===== src/rtl/mips_pkg.sv =====
// -----------------------------------------------------------------------------
// mips_pkg
// Shared definitions for the instruction-fetch front end:
//   fetch_state_e : fetch FSM state encoding (BOOT, RUN, FAULT)
//   PC_INCR       : byte distance between sequential instructions
//   sext_word_off : sign-extends a 16-bit word offset to a 32-bit byte offset
// -----------------------------------------------------------------------------
package mips_pkg;

   typedef enum logic [1:0] {
      S_BOOT  = 2'd0,
      S_RUN   = 2'd1,
      S_FAULT = 2'd2
   } fetch_state_e;

   localparam logic [31:0] PC_INCR = 32'd4;

   // beq immediates count words; the adder works in bytes.
   function automatic logic [31:0] sext_word_off(input logic [15:0] imm);
      return {{14{imm[15]}}, imm, 2'b00};
   endfunction

endpackage


===== src/rtl/pc_fetch_unit_if.sv =====
// -----------------------------------------------------------------------------
// pc_fetch_unit_if
// Control and status bundle between the decode/execute side (master) and the
// fetch unit (slave).
//   master -> slave : stall, branch_taken, branch_imm, jump, jump_index
//   slave -> master : pc, pc_plus4, fetch_valid, fault, fetch_count
// -----------------------------------------------------------------------------
interface pc_fetch_unit_if;

   logic        stall;
   logic        branch_taken;
   logic [15:0] branch_imm;
   logic        jump;
   logic [25:0] jump_index;
   logic [31:0] pc;
   logic [31:0] pc_plus4;
   logic        fetch_valid;
   logic        fault;
   logic [15:0] fetch_count;

   modport master (
      output stall, branch_taken, branch_imm, jump, jump_index,
      input  pc, pc_plus4, fetch_valid, fault, fetch_count
   );

   modport slave (
      input  stall, branch_taken, branch_imm, jump, jump_index,
      output pc, pc_plus4, fetch_valid, fault, fetch_count
   );

endinterface


===== src/rtl/next_pc_logic.sv =====
// -----------------------------------------------------------------------------
// next_pc_logic
// Combinational next-PC selection, priority jump > branch > sequential.
//   pc_plus4     : in,  address of the sequential successor
//   branch_taken : in,  beq condition met
//   branch_imm   : in,  signed word offset relative to pc_plus4
//   jump         : in,  j instruction
//   jump_index   : in,  26-bit word index inside the current 256 MB region
//   next_pc      : out, selected next fetch address (modulo 2^32)
// -----------------------------------------------------------------------------
module next_pc_logic
   import mips_pkg::*;
(
   input  logic [31:0] pc_plus4,
   input  logic        branch_taken,
   input  logic [15:0] branch_imm,
   input  logic        jump,
   input  logic [25:0] jump_index,
   output logic [31:0] next_pc
);

   always_comb begin
      if (jump) begin
         // The region bits come from pc_plus4, not pc, matching MIPS j semantics.
         next_pc = {pc_plus4[31:28], jump_index, 2'b00};
      end else if (branch_taken) begin
         next_pc = pc_plus4 + sext_word_off(branch_imm);
      end else begin
         next_pc = pc_plus4;
      end
   end

endmodule


===== src/rtl/pc_fetch_unit.sv =====
// -----------------------------------------------------------------------------
// pc_fetch_unit
// Program counter, fetch FSM, legality check and accepted-instruction counter.
//   clk  : in, rising-edge clock
//   rst  : in, asynchronous active-high reset
//   bus  : slave side of pc_fetch_unit_if (redirect/stall in, pc/status out)
// Parameters:
//   RESET_PC   : byte address loaded on reset
//   IMEM_WORDS : number of valid instruction words (indices 0..IMEM_WORDS-1)
// -----------------------------------------------------------------------------
module pc_fetch_unit
   import mips_pkg::*;
#(
   parameter logic [31:0] RESET_PC   = 32'h0000_0000,
   parameter int unsigned IMEM_WORDS = 45
) (
   input  logic            clk,
   input  logic            rst,
   pc_fetch_unit_if.slave  bus
);

   fetch_state_e state_q, state_d;
   logic [31:0]  pc_q, pc_d;
   logic [15:0]  fetch_count_q, fetch_count_d;
   logic [31:0]  pc_plus4;
   logic [31:0]  next_pc;
   logic         pc_legal;
   logic         fetch_valid;

   assign pc_plus4 = pc_q + PC_INCR;
   assign pc_legal = (pc_q[1:0] == 2'b00) && ({2'b00, pc_q[31:2]} < IMEM_WORDS);

   next_pc_logic u_next_pc (
      .pc_plus4     (pc_plus4),
      .branch_taken (bus.branch_taken),
      .branch_imm   (bus.branch_imm),
      .jump         (bus.jump),
      .jump_index   (bus.jump_index),
      .next_pc      (next_pc)
   );

   always_comb begin
      // NOTE: every output of this block gets a default first so no path leaves
      // a signal unassigned, which would otherwise infer a latch.
      state_d       = state_q;
      pc_d          = pc_q;
      fetch_count_d = fetch_count_q;
      fetch_valid   = 1'b0;

      unique case (state_q)
         S_BOOT: state_d = S_RUN;
         S_RUN: begin
            fetch_valid = pc_legal;
            // Legality wins over stall: a bad pc faults even while stalled.
            if (!pc_legal) begin
               state_d = S_FAULT;
            end else if (!bus.stall) begin
               pc_d          = next_pc;
               fetch_count_d = fetch_count_q + 16'd1;
            end
         end
         S_FAULT: ;
         default: state_d = S_BOOT;
      endcase
   end

   // NOTE: state registers use non-blocking assignments so every flop samples
   // the pre-edge values of the others, independent of statement order.
   always_ff @(posedge clk or posedge rst) begin
      if (rst) begin
         state_q       <= S_BOOT;
         pc_q          <= RESET_PC;
         fetch_count_q <= 16'd0;
      end else begin
         state_q       <= state_d;
         pc_q          <= pc_d;
         fetch_count_q <= fetch_count_d;
      end
   end

   assign bus.pc          = pc_q;
   assign bus.pc_plus4    = pc_plus4;
   assign bus.fetch_valid = fetch_valid;
   assign bus.fault       = (state_q == S_FAULT);
   assign bus.fetch_count = fetch_count_q;

endmodule


===== src/flat_wrapper.sv =====
// flat-port wrapper written by rule: the top's interface ports become plain ports
module pc_fetch_unit_flat import mips_pkg::*;
#(
   parameter logic [31:0] RESET_PC   = 32'h0000_0000,
   parameter int unsigned IMEM_WORDS = 45
)
  (clk, rst, bus_stall, bus_branch_taken, bus_branch_imm, bus_jump, bus_jump_index, bus_pc, bus_pc_plus4, bus_fetch_valid, bus_fault, bus_fetch_count);
  pc_fetch_unit_if bus_i ();
  input  logic clk;
  input  logic rst;
  input wire logic [$bits(bus_i.stall)-1:0] bus_stall;
  input wire logic [$bits(bus_i.branch_taken)-1:0] bus_branch_taken;
  input wire logic [$bits(bus_i.branch_imm)-1:0] bus_branch_imm;
  input wire logic [$bits(bus_i.jump)-1:0] bus_jump;
  input wire logic [$bits(bus_i.jump_index)-1:0] bus_jump_index;
  output wire logic [$bits(bus_i.pc)-1:0] bus_pc;
  output wire logic [$bits(bus_i.pc_plus4)-1:0] bus_pc_plus4;
  output wire logic [$bits(bus_i.fetch_valid)-1:0] bus_fetch_valid;
  output wire logic [$bits(bus_i.fault)-1:0] bus_fault;
  output wire logic [$bits(bus_i.fetch_count)-1:0] bus_fetch_count;
  assign bus_i.stall = bus_stall;
  assign bus_i.branch_taken = bus_branch_taken;
  assign bus_i.branch_imm = bus_branch_imm;
  assign bus_i.jump = bus_jump;
  assign bus_i.jump_index = bus_jump_index;
  assign bus_pc = bus_i.pc;
  assign bus_pc_plus4 = bus_i.pc_plus4;
  assign bus_fetch_valid = bus_i.fetch_valid;
  assign bus_fault = bus_i.fault;
  assign bus_fetch_count = bus_i.fetch_count;
  pc_fetch_unit #(.RESET_PC(RESET_PC), .IMEM_WORDS(IMEM_WORDS)) u_core (.clk(clk), .rst(rst), .bus(bus_i));
endmodule

===== config.mk =====
export PLATFORM = asap7
export DESIGN_NAME = pc_fetch_unit_flat
export DESIGN_NICKNAME = d
export VERILOG_FILES = /design/src/rtl/mips_pkg.sv /design/src/rtl/pc_fetch_unit_if.sv /design/src/rtl/next_pc_logic.sv /design/src/rtl/pc_fetch_unit.sv /design/src/flat_wrapper.sv
export SDC_FILE = /design/constraint.sdc
export NUM_CORES = 1
export LEC_CHECK = 0
export ABC_AREA = 1
export BUFFER_PORTS_ARGS = -buffer_cell BUFx2_ASAP7_75t_R
export CORE_UTILIZATION = 25
export CORNER = WC
export DETAILED_ROUTE_END_ITERATION = 16
export PLACE_DENSITY_LB_ADDON = 0.3
export SETUP_SLACK_MARGIN = 5.0
export SLEW_MARGIN = 20
export SYNTH_ARGS = -nofsm -noshare
export SYNTH_HDL_FRONTEND = slang
export SYNTH_SLANG_ARGS = --single-unit

===== constraint.sdc =====
# times in ps, capacitances in fF
create_clock -name clk -period 920 [get_ports clk]
set_clock_uncertainty 5 [all_clocks]
set_input_delay 92 -clock clk [delete_from_list [all_inputs] [get_ports clk]]
set_output_delay 92 -clock clk [all_outputs]
set_load 5 [all_outputs]

==> impl_metrics.env <==
export IMPL_power_density_nw_per_um2=886
export IMPL_num_vias=7259
export IMPL_nNetsFinal=1004
export IMPL_cts_setup_buffers=0
export IMPL_std_cell_rows=69
export IMPL_yosysUniqueCellTypes=42
export IMPL_ys_dominant_reg_cell="DFFASRHQNx1"
export IMPL_setup_violations=0
export IMPL_slew_viol_final=0
export IMPL_crit_required_ps=968
export IMPL_start_util=0.256
export IMPL_p_leak_nw=1160
export IMPL_pin_count=129
export IMPL_clk_latency_ps=86
export IMPL_timing_slew_headroom=0.394
export IMPL_crit_path_max_fanout=7
export IMPL_grt_pass1_wl_um=3760
export IMPL_cpPeakStageDelay_ps=129
export IMPL_rsz0062_at_grt="false"
export IMPL_holdCritStartpoint="bus_jump_index[24]"
export IMPL_synth_seq_cells=48
export IMPL_async_flop_share=1.00
export IMPL_root_buffer="BUFx4"
export IMPL_die_h_um=21.0
export IMPL_max_cap_violations=0
export IMPL_hold_class="in -> reg"
export IMPL_avgSynthCellArea_sq_um=0.112
export IMPL_grt_max_degree=26
export IMPL_final_hold_violation_count=0
export IMPL_area_growth_pct=14.9
export IMPL_finalCritPeriodShare=0.856
export IMPL_fmax_mhz=1270
export IMPL_hold_slack_ps=28.5
export IMPL_vias_per_cell=6.65
export IMPL_wl_m2_um=1100
export IMPL_drt_iter0_drc=112
export IMPL_drc=0
export IMPL_startpoint="u_core.bus.pc[2]"
export IMPL_numCtsBuffers=5
export IMPL_outcome="finished clean"
export IMPL_finalWirelength_um=2560
export IMPL_synthesis_area_sq_um=90.0
export IMPL_die_area_sq_um=440
export IMPL_tightestPinTransition_ps=194
export IMPL_peakVddDrop_mv=0.412
export IMPL_grt_pass1_vias=6495
export IMPL_synthTopCellsByArea="DFFASRHQNx1, OAI21x1, NOR2x1"
export IMPL_routedWlPerCell_um=2.35
export IMPL_clockBufferDepth=2
export IMPL_gr_total_overflow=0
export IMPL_yosys_area_top_type_share=0.202
export IMPL_drive_gt1_frac=0.308
export IMPL_timing_rr_start="u_core.bus.pc[2]"
export IMPL_htreeDepth=2
export IMPL_netlist_instances=801
export IMPL_die_x_um=21.0
export IMPL_clk_pin_slew_ps=39
export IMPL_drtPass1Iterations=4
export IMPL_yosysSeqAreaShare=0.202
export IMPL_critPathArrivalTime_ps=836
export IMPL_crit_chain="NOR2x2 > NAND2x2 > NOR2x2 > NAND2x1 > NOR2x1 > NAND2x1 > NAND3x1 > NAND2x1 > NOR2x1 > NAND2x2 > NOR2x2 > INVx1 > NOR2x1 > NOR3x1 > OAI21x1 > XOR2x1 > OAI21x1"
export IMPL_crit_type="reg -> reg"
export IMPL_io_buffers=124
export IMPL_core_area_sq_um=352
export IMPL_ctsHoldBuffers=0
export IMPL_startpoint_type="flop"
export IMPL_gp_congestion=0.574
export IMPL_cpMaxStageDelayCell="DFFASRHQNx1"
export IMPL_endpoint_kind="flop"
export IMPL_cts_resized=0
export IMPL_setup_tns_ps=0
export IMPL_drtAntennaViolNets=0
export IMPL_track_usage=0.0702
export IMPL_cts_sinks=48
export IMPL_ys_warn_count=1
export IMPL_routed_wl_m3_um=1180
export IMPL_cts_tree="done"
export IMPL_routed_wl_m4_um=206
export IMPL_fin_crit_ps=787
export IMPL_synth_top_area_cell="DFFASRHQNx1"
export IMPL_dpl_hpwl_um=2180
export IMPL_diodes=0
where the power goes:
part / switching (mW) / leakage, nW / total, mW / internal [mW]
registers: 0 / 126 / 0.0359 / 0.0358
logic: 0.0192 / 1030 / 0.0329 / 0.0127
clock network: 0.0150 / 8.25 / 0.0228 / 0.00777
cell usage after synthesis, types with 5 or more instances:
master,instances
AOI21x1,45
NAND2x1,90
AO21x1,47
NOR2x1,96
BUFx2,21
DFFASRHQNx1,48
NOR3x1,12
BUFx3,11
XOR2x2,35
NOR2x2,11
AOI22x1,7
AND5x1,6
NAND3x1,12
XNOR2x2,6
AND2x2,42
INVx2,5
OAI21x1,76
INVx1,136
NAND2x2,7
AND3x1,14
OA21x2,34
AND4x1,6
cells in the final DEF, fill, tap and decap left out, drive strengths merged, types with 3 or more instances in the layout:
cell       count
AND5           6
NOR3          12
NAND3         15
BUF          138
AND4           6
DFFASRHQN     48
OR3            3
TIELO          4
NAND2         97
OAI21         76
TIEHI         48
AND2          42
AOI22          7
AO21          47
NOR2         107
INV          142
AOI21         45
OA211          3
XOR2          37
OA21          34
AND3          14
XNOR2          7
MAJ            3
stage by stage:
step | instances | total power, mW | instance area [sq um] | setup slack, ps | util
6_report | 1091 | 0.0916 | 103 | 133 | 0.294
2_1_floorplan | 851 | 0.0641 | 92.2 | 138 | -
4_1_cts | 1091 | 0.0928 | 103 | 128 | 0.294
3_5_place_dp | 1086 | 0.0700 | 103 | 135 | 0.292
5_1_grt | 1091 | 0.0955 | 103 | 95.0 | 0.294
3_3_place_gp | 1086 | 0.0701 | 103 | 146 | 0.292
layout make-up:
| type | instances | area (sq um) |
|---|---|---|
| clock buffers | 5 | 0.510 |
| fillers | 1818 | 249 |
| inverters | 142 | 6.34 |
| multi-input cells | 573 | 62.4 |
| flip-flops and latches | 48 | 18.2 |
| well taps | 138 | 4.02 |
| tie cells | 52 | 2.27 |
| repair buffers | 133 | 9.70 |
sequential cells by signal, summed over array words and instances (netlist names):
name                    flops
u_core.bus.pc              30
u_core.bus.fetch_count     16
u_core.state_q              2
routing by layer:
metal | up-vias | track usage | share of wire
M1 | 2781 | - | -
M2 | 4031 | 0.174 | 0.43
M3 | 384 | 0.136 | 0.46
M4 | 63 | 0.0166 | 0.080
M5 | 0 | 0.0145 | 0.026
M6 | 0 | 0 | 0
M7 | - | 0 | 0
cell families after synthesis:
| kind of cell | share of synthesized area |
|---|---|
| compound gates | 0.268 |
| xor+xnor | 0.0789 |
| fa+ha+maj | 0.00891 |
| buf+inv | 0.104 |
| flops | 0.202 |
| other cells | 0.000972 |
| simple gates | 0.338 |
critical path: cells and delay by family, from the launching register on:
family,cells,cell delay (ps)
buf+inv,1,22
compound gates,2,39
xor+xnor,1,47
simple gates,13,509
flops,1,129
path summary, 6_finish.rpt:
path	slack (ps)	cells after the start	endpoint
worst max-delay path	133	17	u_core.bus.pc[31]
worst min register to register	78	1	u_core.bus.fetch_count[3]
min in group asynchronous	37	2	u_core.bus.fetch_count[8]
worst min-delay path	29	3	u_core.bus.pc[26]
max in group asynchronous	696	3	u_core.bus.pc[31]
worst max register to register	133	17	u_core.bus.pc[31]
(Power assumes the default switching activity.)
